<file path="config.mk">
export PLATFORM = ihp-sg13g2
export DESIGN_NAME = id_stage_fwd
export DESIGN_NICKNAME = d
export VERILOG_FILES = /design/src/rtl/id_stage_fwd.sv
export SDC_FILE = /design/constraint.sdc
export NUM_CORES = 1
export LEC_CHECK = 0
export ABC_AREA = 1
export ABC_CLOCK_PERIOD_IN_PS = 3400
export BUFFER_PORTS_ARGS = -buffer_cell sg13g2_buf_2
export CAP_MARGIN = 20
export CORE_MARGIN = 25
export CORE_UTILIZATION = 53
export DETAILED_ROUTE_END_ITERATION = 7
export GPL_TIMING_DRIVEN = 0
export PLACE_DENSITY = 0.79
export SKIP_CTS_REPAIR_TIMING = 1
export SLEW_MARGIN = 20
export SYNTH_ARGS = -nofsm -noshare
export SYNTH_HDL_FRONTEND = slang
export SYNTH_SLANG_ARGS = --single-unit
</file>
<file path="constraint.sdc">
create_clock -name clock -period 3.4 [get_ports clock]
set_clock_uncertainty 0.1 [all_clocks]
set_input_delay 0.68 -clock clock [delete_from_list [all_inputs] [get_ports clock]]
set_output_delay 0.68 -clock clock [all_outputs]
set_load 0.05 [all_outputs]
</file>
<file path="src/rtl/id_stage_fwd.sv">
// Mipu pipeline decode stage: operand fetch with EX/MEM forwarding,
// load-use bubble insertion, JUMP resolution in ID and branch flush.
// Optional bubble counter is compiled in when STALL_CNT_EN is defined.
module id_stage_fwd #(
    parameter int unsigned DW   = 16,
    parameter int unsigned NREG = 8,
    parameter int unsigned AW   = 8
) (
    input  logic                 clock,
    input  logic                 reset,
    input  logic                 state,
    input  logic [15:0]          id_ir,
    input  logic [NREG*DW-1:0]   gr_bus,
    input  logic                 fw_ex_en,
    input  logic [2:0]           fw_ex_addr,
    input  logic [DW-1:0]        fw_ex_data,
    input  logic                 fw_mem_en,
    input  logic [2:0]           fw_mem_addr,
    input  logic [DW-1:0]        fw_mem_data,
    input  logic                 flush,
    output logic                 stall,
    output logic [15:0]          ex_ir,
    output logic [DW-1:0]        reg_A,
    output logic [DW-1:0]        reg_B,
    output logic [DW-1:0]        smdr,
    output logic                 jp_en,
    output logic [AW-1:0]        jp_addr
`ifdef STALL_CNT_EN
    ,
    output logic [15:0]          bubble_cnt
`endif
);

    // Opcode map shared with the rest of the Mipu pipeline
    localparam logic [4:0] OP_LOAD  = 5'b00010;
    localparam logic [4:0] OP_STORE = 5'b00011;
    localparam logic [4:0] OP_SLL   = 5'b00100;
    localparam logic [4:0] OP_SLA   = 5'b00101;
    localparam logic [4:0] OP_SRL   = 5'b00110;
    localparam logic [4:0] OP_SRA   = 5'b00111;
    localparam logic [4:0] OP_ADD   = 5'b01000;
    localparam logic [4:0] OP_ADDI  = 5'b01001;
    localparam logic [4:0] OP_SUB   = 5'b01010;
    localparam logic [4:0] OP_SUBI  = 5'b01011;
    localparam logic [4:0] OP_CMP   = 5'b01100;
    localparam logic [4:0] OP_AND   = 5'b01101;
    localparam logic [4:0] OP_OR    = 5'b01110;
    localparam logic [4:0] OP_XOR   = 5'b01111;
    localparam logic [4:0] OP_LDIH  = 5'b10000;
    localparam logic [4:0] OP_ADDC  = 5'b10001;
    localparam logic [4:0] OP_SUBC  = 5'b10010;
    localparam logic [4:0] OP_JUMP  = 5'b11000;
    localparam logic [4:0] OP_JMPR  = 5'b11001;
    localparam logic [4:0] OP_BZ    = 5'b11010;
    localparam logic [4:0] OP_BNZ   = 5'b11011;
    localparam logic [4:0] OP_BN    = 5'b11100;
    localparam logic [4:0] OP_BNN   = 5'b11101;
    localparam logic [4:0] OP_BC    = 5'b11110;
    localparam logic [4:0] OP_BNC   = 5'b11111;
    localparam logic       EXEC     = 1'b1;

    logic [15:0]   ex_ir_q,  ex_ir_d;
    logic [DW-1:0] reg_a_q,  reg_a_d;
    logic [DW-1:0] reg_b_q,  reg_b_d;
    logic [DW-1:0] smdr_q,   smdr_d;
    logic          jp_en_q,  jp_en_d;
    logic [AW-1:0] jp_addr_q, jp_addr_d;

    logic [4:0]    op;
    logic [2:0]    r1, r2, r3;
    logic          cls_a, cls_b, ralu, is_store, imm4, imm8, is_ldih, is_jump;
    logic          hazard;
    logic [DW-1:0] opnd_r1, opnd_r2, opnd_r3;

    // Forwarding mux: EX result beats MEM/WB result beats register file
    function automatic logic [DW-1:0] opnd(
        input logic [2:0]         r,
        input logic [NREG*DW-1:0] grs,
        input logic               ex_en,
        input logic [2:0]         ex_addr,
        input logic [DW-1:0]      ex_data,
        input logic               mem_en,
        input logic [2:0]         mem_addr,
        input logic [DW-1:0]      mem_data
    );
        logic [DW-1:0] v;
        v = '0;
        for (int unsigned i = 0; i < NREG; i++) begin
            if (r == 3'(i)) v = grs[i*DW +: DW];
        end
        if (mem_en && (mem_addr == r)) v = mem_data;
        if (ex_en && (ex_addr == r))   v = ex_data;
        return v;
    endfunction

    assign op = id_ir[15:11];
    assign r1 = id_ir[10:8];
    assign r2 = id_ir[6:4];
    assign r3 = id_ir[2:0];

    assign opnd_r1 = opnd(r1, gr_bus, fw_ex_en, fw_ex_addr, fw_ex_data, fw_mem_en, fw_mem_addr, fw_mem_data);
    assign opnd_r2 = opnd(r2, gr_bus, fw_ex_en, fw_ex_addr, fw_ex_data, fw_mem_en, fw_mem_addr, fw_mem_data);
    assign opnd_r3 = opnd(r3, gr_bus, fw_ex_en, fw_ex_addr, fw_ex_data, fw_mem_en, fw_mem_addr, fw_mem_data);

    // Opcode classification: which source fields are read and how reg_B is formed
    always_comb begin
        cls_a    = 1'b0;
        cls_b    = 1'b0;
        ralu     = 1'b0;
        is_store = 1'b0;
        imm4     = 1'b0;
        imm8     = 1'b0;
        is_ldih  = 1'b0;
        is_jump  = 1'b0;
        case (op)
            OP_BZ, OP_BNZ, OP_BN, OP_BNN, OP_BC, OP_BNC,
            OP_JMPR, OP_ADDI, OP_SUBI: begin
                cls_a = 1'b1;
                imm8  = 1'b1;
            end
            OP_LDIH: begin
                cls_a   = 1'b1;
                is_ldih = 1'b1;
            end
            OP_LOAD: begin
                cls_b = 1'b1;
                imm4  = 1'b1;
            end
            OP_STORE: begin
                cls_b    = 1'b1;
                imm4     = 1'b1;
                is_store = 1'b1;
            end
            OP_SLL, OP_SRL, OP_SLA, OP_SRA: begin
                cls_b = 1'b1;
                imm4  = 1'b1;
            end
            OP_ADD, OP_ADDC, OP_SUB, OP_SUBC, OP_CMP, OP_AND, OP_OR, OP_XOR: begin
                cls_b = 1'b1;
                ralu  = 1'b1;
            end
            OP_JUMP: is_jump = 1'b1;
            default: ;
        endcase
    end

    // Load-use hazard: the load in EX writes a register this instruction reads
    always_comb begin
        hazard = 1'b0;
        if (ex_ir_q[15:11] == OP_LOAD) begin
            hazard = (cls_a    && (ex_ir_q[10:8] == r1)) ||
                     (cls_b    && (ex_ir_q[10:8] == r2)) ||
                     (ralu     && (ex_ir_q[10:8] == r3)) ||
                     (is_store && (ex_ir_q[10:8] == r1));
        end
    end

    assign stall = reset && (state == EXEC) && !flush && hazard;

    // Next-state decode: flush beats stall beats normal issue
    always_comb begin
        ex_ir_d   = ex_ir_q;
        reg_a_d   = reg_a_q;
        reg_b_d   = reg_b_q;
        smdr_d    = smdr_q;
        jp_en_d   = jp_en_q;
        jp_addr_d = jp_addr_q;
        if (state == EXEC) begin
            ex_ir_d   = 16'h0000;
            jp_en_d   = 1'b0;
            jp_addr_d = '0;
            if (!flush && !hazard) begin
                if (is_jump) begin
                    jp_en_d   = 1'b1;
                    jp_addr_d = AW'(id_ir[7:0]);
                end else begin
                    ex_ir_d = id_ir;
                end
                if (cls_a) reg_a_d = opnd_r1;
                if (cls_b) reg_a_d = opnd_r2;
                if (imm4)    reg_b_d = DW'(id_ir[3:0]);
                if (imm8)    reg_b_d = DW'(id_ir[7:0]);
                if (is_ldih) reg_b_d = DW'({id_ir[7:0], 8'h00});
                if (ralu)    reg_b_d = opnd_r3;
                if (is_store) smdr_d = opnd_r1;
            end
        end
    end

    // Pipeline register toward EX
    always_ff @(posedge clock or negedge reset) begin
        if (!reset) begin
            ex_ir_q   <= 16'h0000;
            reg_a_q   <= '0;
            reg_b_q   <= '0;
            smdr_q    <= '0;
            jp_en_q   <= 1'b0;
            jp_addr_q <= '0;
        end else begin
            ex_ir_q   <= ex_ir_d;
            reg_a_q   <= reg_a_d;
            reg_b_q   <= reg_b_d;
            smdr_q    <= smdr_d;
            jp_en_q   <= jp_en_d;
            jp_addr_q <= jp_addr_d;
        end
    end

    assign ex_ir   = ex_ir_q;
    assign reg_A   = reg_a_q;
    assign reg_B   = reg_b_q;
    assign smdr    = smdr_q;
    assign jp_en   = jp_en_q;
    assign jp_addr = jp_addr_q;

`ifdef STALL_CNT_EN
    logic [15:0] bubble_cnt_q, bubble_cnt_d;

    // Saturating count of cycles lost to load-use bubbles and flushes
    always_comb begin
        bubble_cnt_d = bubble_cnt_q;
        if ((state == EXEC) && (stall || flush) && (bubble_cnt_q != 16'hFFFF))
            bubble_cnt_d = bubble_cnt_q + 16'd1;
    end

    // Bubble counter register
    always_ff @(posedge clock or negedge reset) begin
        if (!reset) bubble_cnt_q <= 16'h0000;
        else        bubble_cnt_q <= bubble_cnt_d;
    end

    assign bubble_cnt = bubble_cnt_q;
`endif

endmodule

</file>
# After elaboration in Yosys (flattened, before gate mapping)
# Cells that the tools add are included.
[word_totals] mem_count=0 out_inout_bits=74 mem_bits_ro=0 ramBits=0 latch_bits=0 reg_bits=73 in_bits=188 elab_cells=145
[classes] addsub=0 n_mux=51 shift=0 magnitude_cmp=0 multipliers=0 reduce_logical=32 div_mod_pow=0 n_eq_ne=56 bitwise_logic=0
[op_table] operator="$mux W16" n=38
[op_table] operator="$eq A5 B5 Y1 const B" n=11
[op_table] operator="$eq A5 B4 Y1 const B" n=8
[op_table] operator="$eq A3 B3 Y1 const B" n=12
[op_table] operator="$eq A3 B3 Y1" n=9
[op_table] operator="$eq A5 B3 Y1 const B" n=4
[op_table] operator="$eq A3 B2 Y1 const B" n=6
[op_table] operator="$mux W8" n=2
[op_table] operator="$eq A5 B2 Y1 const B" n=3
[op_table] operator="$logic_and A1 B1 Y1" n=14
[op_table] operator="$reduce_or A14 Y1" n=1
[op_table] operator="$mux W1" n=11
[op_table] operator="$reduce_or A10 Y1" n=1
[op_table] operator="$eq A3 B1 Y1 const B" n=3
[op_table] operator="$logic_not A3 Y1" n=3
[op_table] operator="$reduce_and A3 Y1" n=3
[op_table] operator="$reduce_or A9 Y1" n=1
[op_table] operator="$reduce_or A8 Y1" n=1
[op_table] operator="$reduce_or A6 Y1" n=1
[op_table] operator="$reduce_bool A4 Y1" n=1
[op_table] operator="$logic_or A1 B1 Y1" n=3
[op_table] operator="$logic_not A1 Y1" n=2
[op_table] operator="$reduce_bool A2 Y1" n=1

# Logic depth before layout (Yosys ltp)
# Gate-level depths: netlist of run 1.
[depth] ltp_word=13 mapped_depth=18 depth_no_buf=14

# Worst setup path before layout of run 1
# Ideal clock, no wire load.
[synth_path] kind="input -> output" start="input port id_ir[14]" end="output port stall" arrival_time_ns=1.817 required_time_ns=2.620 path_slack_ns=0.803 path_stages=11 n_path_buf=2 path_cell_list="buf_16 nor2_2 nand3_1 nand2_1 nor2b_2 nand2_2 buf_8 nand2_2 nand3_1 nand2_2 nor3_1"
[synth_between] elab_chain_len=9 word_cells_on_any_way=40 cone_classes="24 x eq/ne; 5 x mux; 11 x reduce/logical"
[synth_rtl] element="from (decl)" line="12" text="input logic [15:0] id_ir,"
[synth_rtl] element="$eq A5 B3 Y1, or another cell as far along" line="115" text="case (op)"
[synth_rtl] element="$reduce_or A14 Y1 (no line) or $reduce_or A10 Y1 (tied branches)"
[synth_rtl] element="$mux W1" line="115"
[synth_rtl] element="$logic_and A1 B1 Y1 (on tied branches)" line="152, 151"
[synth_rtl] element="$logic_or A1 B1 Y1" line="151" text="hazard = (cls_a && (ex_ir_q[10:8] == r1)) ||"
[synth_rtl] element="$logic_or A1 B1 Y1" line="152" text="(cls_b && (ex_ir_q[10:8] == r2)) ||"
[synth_rtl] element="$logic_or A1 B1 Y1 (*)" line="153" text="(ralu && (ex_ir_q[10:8] == r3)) ||"
[synth_rtl] element="$mux W1 (*)" line="150" text="if (ex_ir_q[15:11] == OP_LOAD) begin"
[synth_rtl] element="$logic_and A1 B1 Y1 (*)" line="158" text="assign stall = reset && (state == EXEC) && !flush && hazard;"
[synth_rtl] element="to (decl)" line="21" text="output logic stall,"
# Mark *: on every way between the ends. The rest lies on a longest branch, timed or not.

# Worst setup path in the final report of run 1
[layout_path] start="input port id_ir[15]" end="output port stall"
# The elaborated chain is that of the path after synthesis.

==> metrics.txt, run 1 <==
violated checks fanout limit; Critical Path RT around 2.6 ns; first-pass GRT wire length slightly above 80000 um; largest driver fanout on the critical path 8; clock tree from TritonCTS done; cell area after technology mapping 15200 um2; worst supply voltage drop on vdd 19.5 mV; Slew Limit Fails 0; gp weighted congestion just over 0.6; mean area per synthesized cell 10.3 um2; # port buffers 253; placement row count between 40 and 50; highest-delay cell along the critical path sg13g2_buf_1; number of setup violations in the final report 0; Final #Nets 2009; worst r2r path cells 14; vias post-DR ~11000; Top Family by Delay on Critical Path simple AND/OR/NAND/NOR gates; io pins roughly 260; maximum clock insertion buffer count 2; Metal3 wire length 25800 um; start-to-end type of the worst setup path in2out; pins over their fanout limit 1; Final Total Pwr 3.47 mW; nets in the synthesized netlist 1654; detailed-route vias per instance approximately 6.2; Inserted Clock Buffers 17; delay of the slowest cell on the worst path 0.20 ns; post-route minimum period approximately 3 ns; detailed-routing iteration count for the pre-antenna-repair pass 5; largest net degree at the start of global routing 17; Worst Path Buf+Inv 5; Max-cap violations 0; clock latency on the worst-skew pair roughly 0.30 ns; Pwr per Cell Area between 150 and 200 nW/um2; kind of start point of the critical path primary input; synthesized flop and latch total 73; CP arrival between 2 and 2.5 ns; Metal2 wire length 23400 um; full die area 48000 um2; global-route usage over all layers 0.156; Die Ht about 220 um; Synth Warn # 1; worst hold path class reg2reg; distinct cell type count after synthesis 29; DRC violation count after routing 0; number of levels in the clock H-tree 4; Tightest Pin Transition a little under 0.5 ns; destination of the worst hold path smdr[8]; post-route insts no fill 1826; routed length on Metal4 slightly below 8000 um; Iteration-0 DRC Markers 1201; maximum clock frequency about 340 MHz; placed insts between 1500 and 2000; setup repair after global routing missed its margin no; Cells after Synth roughly 1500; Final period util 0.863; r2r startpoint ex_ir[10]; xor-xnor portion of the synthesized cell area 0.0144; core region area between 20000 and 30000 um2; worst slew margin relative to its limit 0.805; Clk Tree Root Cell sg13g2_buf_8; well-tap cell count 0; area fraction in and, or, nand and nor cells after synthesis 0.504; share of synthesized area occupied by flip-flops and latches 0.236; antenna violations before repair 0; final number of hold-violating endpoints 0; overflow left after global routing 0; number of sinks driven by the clock tree 73; FF-to-FF setup slack 1.42 ns; number of global-route vias before repair between 10000 and 15000; sum of negative setup slack 0 ns; fraction of synthesized area in multiplexers 0; chip width 219 um; terminus of the critical flop-to-flop path reg_B[10]; critical-path cell list buf_8 > buf_1 > nor2_2 > nand3_1 > nand2_1 > nor2b_2 > nand2_2 > buf_8 > buf_1 > nand2_2 > nand3_1 > nand2_2 > nor3_1 > buf_2; detailed placement HPWL approximately 48000 um; main combinational cell family by area after synthesis simple AND/OR/NAND/NOR gates; critical hold path startpoint smdr[8]; Hold Path Cell Cnt 2; average wire length per cell after detail routing around 32 um; Top cell by count, worst path sg13g2_nand2_2; Leakage Power between 600 and 700 nW; CP Capture Type primary output; Ant. Diodes 0; aggregate routed wire length between 50000 and 60000 um; status complete, but fails checks; fraction of layout instances using a drive strength above 1 0.240; antenna-violating nets left 0; clock transition at the register clock pins on the worst setup and hold paths after CTS approximately 0.030 ns; Initial Utilization 0.541; Layout Area Growth over Synthesis 24.3%; synthesized-area fraction occupied by ao, oa, aoi and oai cells 0.133
-- stage by stage --
stage          worst slack [ns]  utilization  cell area, um2  hold WS, ns
2_1_floorplan             0.803            -           15200        0.317
3_3_place_gp              0.752        0.623           17500        0.178
3_5_place_dp              0.455        0.645           18100        0.182
4_1_cts                   0.491        0.673           18900        0.192
5_1_grt                   0.362        0.673           18900        0.206
6_report                  0.467        0.673           18900        0.191
-- sequential cells by signal, summed over array words and instances (netlist names) --
register,cells
reg_B,16
jp_addr,8
reg_A,16
ex_ir,16
jp_en,1
smdr,16
-- cell usage after synthesis --
cell	n	area [um2]
sg13g2_nand2_1	606	4400
sg13g2_o21ai_1	147	1330
sg13g2_inv_1	120	653
sg13g2_nor2_1	82	595
sg13g2_nand3_1	79	717
sg13g2_dfrbpq_1	73	3580
sg13g2_nand2_2	71	773
sg13g2_buf_2	45	408
sg13g2_a21oi_1	44	399
sg13g2_nor3_1	29	263
sg13g2_and2_1	28	254
sg13g2_a22oi_1	25	271
sg13g2_buf_1	18	131
sg13g2_nand2b_1	15	136
sg13g2_nor2b_1	14	127
sg13g2_xor2_1	12	174
sg13g2_nor2_2	11	120
sg13g2_nor3_2	9	147
sg13g2_buf_4	8	116
sg13g2_buf_8	7	165
sg13g2_inv_2	5	36.3
sg13g2_buf_16	4	181
sg13g2_nor2b_2	3	38.1
sg13g2_xnor2_1	3	43.5
sg13g2_inv_4	2	21.8
sg13g2_nor4_1	2	21.8
sg13g2_nor4_2	2	43.5
sg13g2_a21oi_2	1	14.5
sg13g2_or2_1	1	9.07
-- kinds of logic after synthesis --
group                  after synthesis
buffers and inverters              209
AND/OR/NAND/NOR                    952
XOR/XNOR                            15
AO/OA/AOI/OAI                      217
flip-flops                          73
-- worst register-to-register path, stage by stage (launching register included) --
cell and delay (ns):
sg13g2_dfrbpq_1 0.23, sg13g2_xor2_1 0.14, sg13g2_nor4_1 0.25, sg13g2_nand2_2 0.09, sg13g2_nand3_1 0.08, sg13g2_nand2_2 0.09, sg13g2_nand2_2 0.06, sg13g2_buf_8 0.07
sg13g2_buf_1 0.19, sg13g2_nor2b_2 0.08, sg13g2_buf_8 0.10, sg13g2_buf_16 0.08, sg13g2_buf_1 0.19, sg13g2_nand2_2 0.07, sg13g2_nand2_2 0.04
-- cells in the final DEF (no fill, tap or decap), drive strengths merged --
cell    Yosys  final
o21ai     147    147
dfrbpq     73     73
and2       28     28
nand2     677    677
nor2       93     93
nor2b      17     17
or2         1      1
nand2b     15     15
a22oi      25     25
nor3       38     38
xor2       12     12
a21oi      45     45
nor4        4      4
xnor2       3      3
inv       127    134
buf        82    435
nand3      79     79
-- layout make-up --
class,count,area (um2)
Fill cell,1537,9170
Sequential cell,73,3580
Clock inverter,7,38.1
Clock buffer,17,749
Inverter,127,711
Multi-Input combinational cell,1184,9880
Timing Repair Buffer,336,2900
Buffer,82,1000
-- worst max-delay path by stage --
stage | from | slack (ns) | to | depth (start not counted)
4_1_cts | id_ir[15] | 0.49 | stall | 14
5_1_grt | id_ir[15] | 0.36 | stall | 14
3_5_place_dp | id_ir[15] | 0.46 | reg_B[10] | 21
2_1_floorplan | id_ir[14] | 0.80 | stall | 11
6_report | id_ir[15] | 0.47 | stall | 14
3_3_place_gp | reset | 0.75 | stall | 4
-- where the power goes --
part	internal [mW]	switching, mW
Combinational	0.351	0.719
Clock	0.710	0.301
Sequential	1.34	0.0477
-- per-layer routing --
metal,global-route usage,share of wire,vias up
Metal1,-,-,5371
Metal2,0.351,0.41,4964
Metal5,0.00109,0.0078,-
Metal3,0.251,0.45,902
Metal4,0.0342,0.14,49
No activity file was read; power rests on OpenSTA's default activity.
==> inputs of run 2 (changes only) <==
- CORE_UTILIZATION: 53 -> 57
- PLACE_DENSITY: 0.79 -> 0.89
==> metrics.txt, run 2 (synthesis gave the netlist of run 1 again) <==
io pins 262 (unchanged); post-route insts no fill 1826 (unchanged); global-route usage over all layers 0.166 (+0.0100); aggregate routed wire length 57800 um (+0.31%); Layout Area Growth over Synthesis 24.3% (unchanged); kind of start point of the critical path primary input; violated checks fanout limit; Initial Utilization 0.589 (+0.0476); maximum clock insertion buffer count 2 (unchanged); Iteration-0 DRC Markers 1353 (+13%); Die Ht 213 um (-2.8%); worst supply voltage drop on vdd 6.94 mV (-64%); number of setup violations in the final report 0 (unchanged); detailed-routing iteration count for the pre-antenna-repair pass 5 (unchanged); Final period util 0.889 (+0.0267); clock latency on the worst-skew pair 0.30 ns (about the same); status complete, but fails checks; clock tree from TritonCTS done; Final #Nets 2009 (unchanged); detailed placement HPWL 46600 um (-3.6%); clock transition at the register clock pins on the worst setup and hold paths after CTS 0.03 ns (about the same); first-pass GRT wire length 83300 um (+0.90%); full die area 45400 um2 (-5.4%); Pwr per Cell Area 185 nW/um2 (+0.59%); Clk Tree Root Cell sg13g2_buf_8; setup repair after global routing missed its margin no; core region area 25800 um2 (-8.1%); placed insts 1802 (unchanged); Critical Path RT 2.62 ns (about the same); largest driver fanout on the critical path 8 (unchanged); detailed-route vias per instance 6.46 (+4.5%); # port buffers 253 (unchanged); fraction of layout instances using a drive strength above 1 0.240 (unchanged); most frequent cells in the layout sg13g2_nand2_1 (606), sg13g2_buf_2 (298), sg13g2_o21ai_1 (147), sg13g2_inv_1 (127), sg13g2_buf_1 (101); sum of negative setup slack 0 ns (unchanged); CP arrival 2.24 ns (+0.09 ns); fill cell instance count of the final layout 1312 (-15%); vias post-DR 11800 (+4.5%); overflow left after global routing 0 (unchanged); placement row count 42 (-4.5%); largest net degree at the start of global routing 17 (unchanged); final number of hold-violating endpoints 0 (unchanged); Max-cap violations 0 (unchanged); post-route minimum period 3.02 ns (+0.0907 ns); number of sinks driven by the clock tree 73 (unchanged); Leakage Power 560 nW (-19%); gp weighted congestion 0.622 (+0.75%); antenna-violating nets left 0 (unchanged); Slew Limit Fails 0 (unchanged); number of levels in the clock H-tree 4 (unchanged); DRC violation count after routing 0 (unchanged); Ant. Diodes 0 (unchanged); Inserted Clock Buffers 17 (unchanged); antenna violations before repair 0 (unchanged); chip width 213 um (-2.8%); number of global-route vias before repair 10900 (+1.7%); Tightest Pin Transition 0.496 ns (+0.00760 ns); worst slew margin relative to its limit 0.802 (-0.00303); maximum clock frequency 331 MHz (-3.0%); average wire length per cell after detail routing 31.7 um (+0.31%); start-to-end type of the worst setup path in2out; well-tap cell count 0 (unchanged); pins over their fanout limit 1 (unchanged); worst hold path class reg2reg; most common cell after layout, fill and taps aside sg13g2_nand2_1; CP Capture Type primary output
==> run 2: cell counts in the layout (fill, tap and decap cells not counted) <==
No cell type changed its count.
==> run 2: area by class of cell <==
type                       instances  area, um2  area share
clock inverter                     7       38.1     0.00202
buffer                            82       1000      0.0531
multi-input combinational       1184       9880       0.524
clock buffer                      17        749      0.0397
timing repair buffer             336       2900       0.154
sequential                        73       3580       0.190
inverter                         127        711      0.0377
==> run 2: critical path, stage by stage <==
cell            delay (ns)
sg13g2_buf_8          0.06
sg13g2_buf_1          0.15
sg13g2_inv_2          0.08
sg13g2_nand3_1        0.13
sg13g2_a21oi_1        0.11
sg13g2_nor2_1         0.06
sg13g2_nand2_2        0.05
sg13g2_buf_8          0.07
sg13g2_buf_1          0.20
sg13g2_nand2_2        0.08
sg13g2_nand3_1        0.08
sg13g2_nand2_2        0.11
sg13g2_nor3_1         0.18
sg13g2_buf_2          0.20
==> run 2: final timing paths <==
kind / start / end / slack [ns] / cells past startpoint
setup / recovery: id_ir[15] / stall / 0.38 / 14
hold / removal: smdr[10] / smdr[10] / 0.19 / 2
setup reg to reg: ex_ir[10] / reg_A[2] / 1.32 / 14
hold reg to reg: smdr[10] / smdr[10] / 0.19 / 2
max in group asynchronous: reset / reg_B[14] / 1.82 / 5
min in group asynchronous: reset / reg_B[0] / 0.62 / 2
==> run 2: routing by layer <==
layer	GRT usage	vias up	routed length [um]
Metal1	-	5377	-
Metal2	0.380	5325	23500
Metal3	0.259	1026	25000
Metal4	0.0406	71	8590
Metal5	0.00154	-	689
==> run 2: through the flow <==
stage / setup slack [ns] / util / hold WS (ns) / area (um2) / total power [mW]
2_1_floorplan: 0.803 / - / 0.317 / 15200 / 2.04
3_3_place_gp: 0.783 / 0.678 / 0.178 / 17500 / 2.40
3_5_place_dp: 0.456 / 0.701 / 0.180 / 18100 / 2.45
4_1_cts: 0.437 / 0.732 / 0.191 / 18900 / 3.48
5_1_grt: 0.310 / 0.732 / 0.206 / 18900 / 3.61
6_report: 0.376 / 0.732 / 0.192 / 18900 / 3.49
==> run 2: power breakdown <==
part	switching [mW]	internal [mW]
sequential	0.0521	1.34
combinational	0.730	0.351
clock	0.306	0.709
==> inputs of run 3 (changes only) <==
- CTS_BUF_LIST: default -> sg13g2_buf_2 sg13g2_buf_4 sg13g2_buf_8
==> metrics.txt, run 3 (synthesis gave the netlist of run 1 again) <==
Final period util 0.868 (-0.0217); number of sinks driven by the clock tree 73 (unchanged); hold_ws 0.190 ns (-0.00202 ns); # port buffers 253 (unchanged); first-pass GRT wire length 80200 um (-3.7%); clock transition at the register clock pins on the worst setup and hold paths after CTS 0.03 ns (about the same); number of setup violations in the final report 0 (unchanged); vias post-DR 11400 (-3.5%); Top cell by count, worst path sg13g2_nand2_2; most frequent cells in the layout sg13g2_nand2_1 (606), sg13g2_buf_2 (298), sg13g2_o21ai_1 (147), sg13g2_inv_1 (127), sg13g2_buf_1 (101); violated checks fanout limit; Flop pwr share 0.453 (+0.054); Combinational Power Share 0.350 (+0.040); status complete, but fails checks; Final #Nets 2009 (unchanged); Inserted Clock Buffers 17 (unchanged); detailed-routing iteration count for the pre-antenna-repair pass 5 (unchanged); CP arrival 2.17 ns (-0.07 ns); DRC violation count after routing 0 (unchanged); setup repair after global routing missed its margin no; total cell area at the placement stage 18100 um2 (unchanged); overflow left after global routing 0 (unchanged); Metal2 wire length 22400 um (-5.0%); fill cell instance count of the final layout 1354 (+3.2%); critical-path cell list buf_8 > buf_1 > nor2_2 > nand3_1 > nand2_1 > nor2b_2 > nand2_2 > buf_8 > buf_1 > nand2_2 > nand3_1 > nand2_2 > nor3_1 > buf_2; full die area 45400 um2 (unchanged); largest driver fanout on the critical path 8 (unchanged); start-to-end type of the worst setup path in2out; Sw Share 0.327 (+0.0155); number of global-route vias before repair 10700 (-1.4%); clock latency on the worst-skew pair 0.23 ns (-0.07 ns); Top Family by Delay on Critical Path simple AND/OR/NAND/NOR gates; Pwr per Cell Area 166 nW/um2 (-11%); Initial Utilization 0.589 (unchanged); Slew Limit Fails 0 (unchanged); well-tap cell count 0 (unchanged); Leakage Power 569 nW (+1.6%); Layout Area Growth over Synthesis 22.0%; Max-cap violations 0 (unchanged); clock network fraction of total power 0.197 (-0.094); placement row count 42 (unchanged); delay of the slowest cell on the worst path 0.20 ns (about the same); number of levels in the clock H-tree 4 (unchanged); detailed placement HPWL 46600 um (unchanged); Ant. Diodes 0 (unchanged); chip width 213 um (unchanged); maximum clock frequency 339 MHz (+2.5%); most common cell after layout, fill and taps aside sg13g2_nand2_1; Tightest Pin Transition 0.516 ns (+0.0194 ns); Iteration-0 DRC Markers 1323 (-2.2%); io pins 262 (unchanged); Worst Path Buf+Inv 5 (-1); antenna-violating nets left 0 (unchanged); clock tree from TritonCTS done; detailed-route vias per instance 6.24 (-3.5%); routed length on Metal4 8230 um (-4.2%); largest net degree at the start of global routing 17 (unchanged); worst supply voltage drop on vdd 11.1 mV (+61%); switching power summed over all nets 1.00 mW (-7.8%); final number of hold-violating endpoints 0 (unchanged); average wire length per cell after detail routing 30.4 um (-3.9%); worst hold path class reg2reg; cell internal pwr 2.06 mW (-14%); global-route usage over all layers 0.159 (-0.00673); worst slew margin relative to its limit 0.794 (-0.00776); kind of start point of the critical path primary input; aggregate routed wire length 55600 um (-3.9%); Metal3 wire length 24400 um (-2.4%); summed area of non-filler cells in the final layout 18500 um2 (-1.8%); utilization of the core after routing 0.718 (-0.0135); fraction of layout instances using a drive strength above 1 0.240 (unchanged); Critical Path RT 2.62 ns (about the same); CP Capture Type primary output; core region area 25800 um2 (unchanged); maximum clock insertion buffer count 2 (unchanged); Clk Tree Root Cell sg13g2_buf_8; sum of negative setup slack 0 ns (unchanged); highest-delay cell along the critical path sg13g2_buf_1; gp weighted congestion 0.622 (unchanged); Die Ht 213 um (unchanged); post-route minimum period 2.95 ns (-0.0738 ns); antenna violations before repair 0 (unchanged); pins over their fanout limit 1 (unchanged)
[run 3: cell types whose count changed in the layout (fill, tap and decap cells not counted)]
cell / change
sg13g2_buf_8: +16
sg13g2_buf_16: -16
[run 3: area by class of cell]
class | count | area (um2) | area share
Multi-Input combinational cell | 1184 | 9880 | 0.534
Sequential cell | 73 | 3580 | 0.193
Timing Repair Buffer | 336 | 2900 | 0.157
Buffer | 82 | 1000 | 0.0541
Inverter | 127 | 711 | 0.0384
Clock buffer | 17 | 401 | 0.0217
Clock inverter | 7 | 38.1 | 0.00206
[run 3: final timing paths]
kind                           start         to  slack, ns  depth (start not counted)
setup / recovery           id_ir[15]      stall       0.45                         14
hold / removal              ex_ir[6]   ex_ir[6]       0.19                          2
setup reg to reg            ex_ir[9]   reg_A[3]       1.36                         14
hold reg to reg             ex_ir[6]   ex_ir[6]       0.19                          2
max in group asynchronous      reset  reg_B[13]       1.73                          5
min in group asynchronous      reset   reg_B[0]       0.70                          2
[run 3: metrics by stage]
stage / total power [mW] / cells / setup slack (ns)
2_1_floorplan: 2.04 / 1466 / 0.803
6_report: 3.06 / 1826 / 0.450
5_1_grt: 3.18 / 1826 / 0.351
3_5_place_dp: 2.45 / 1802 / 0.456
4_1_cts: 3.05 / 1826 / 0.471
3_3_place_gp: 2.40 / 1719 / 0.783
[run 3: power groups by stage]
stage / clock network (mW) / registers (mW) / logic, mW
6_report: 0.605 / 1.39 / 1.07
2_1_floorplan: 0 / 1.61 / 0.430
5_1_grt: 0.640 / 1.39 / 1.15
4_1_cts: 0.610 / 1.39 / 1.06
3_3_place_gp: 0 / 1.39 / 1.01
3_5_place_dp: 0 / 1.39 / 1.05
[run 3: metal layers]
metal	vias up	global-route usage	part of all wire
Metal2	4979	0.358	0.40
Metal3	965	0.254	0.44
Metal5	-	0.00154	0.011
Metal4	71	0.0385	0.15
Metal1	5374	-	-
[run 3: worst register-to-register path: stages (launching register included)]
cell	delay, ns
sg13g2_dfrbpq_1	0.24
sg13g2_xor2_1	0.13
sg13g2_nor3_1	0.27
sg13g2_nand2_1	0.12
sg13g2_nand3_1	0.09
sg13g2_nand2_2	0.10
sg13g2_nand2_2	0.06
sg13g2_buf_8	0.08
sg13g2_buf_1	0.19
sg13g2_nor2b_2	0.08
sg13g2_buf_8	0.10
sg13g2_buf_16	0.08
sg13g2_buf_1	0.19
sg13g2_nand2_2	0.07
sg13g2_nand2_2	0.04
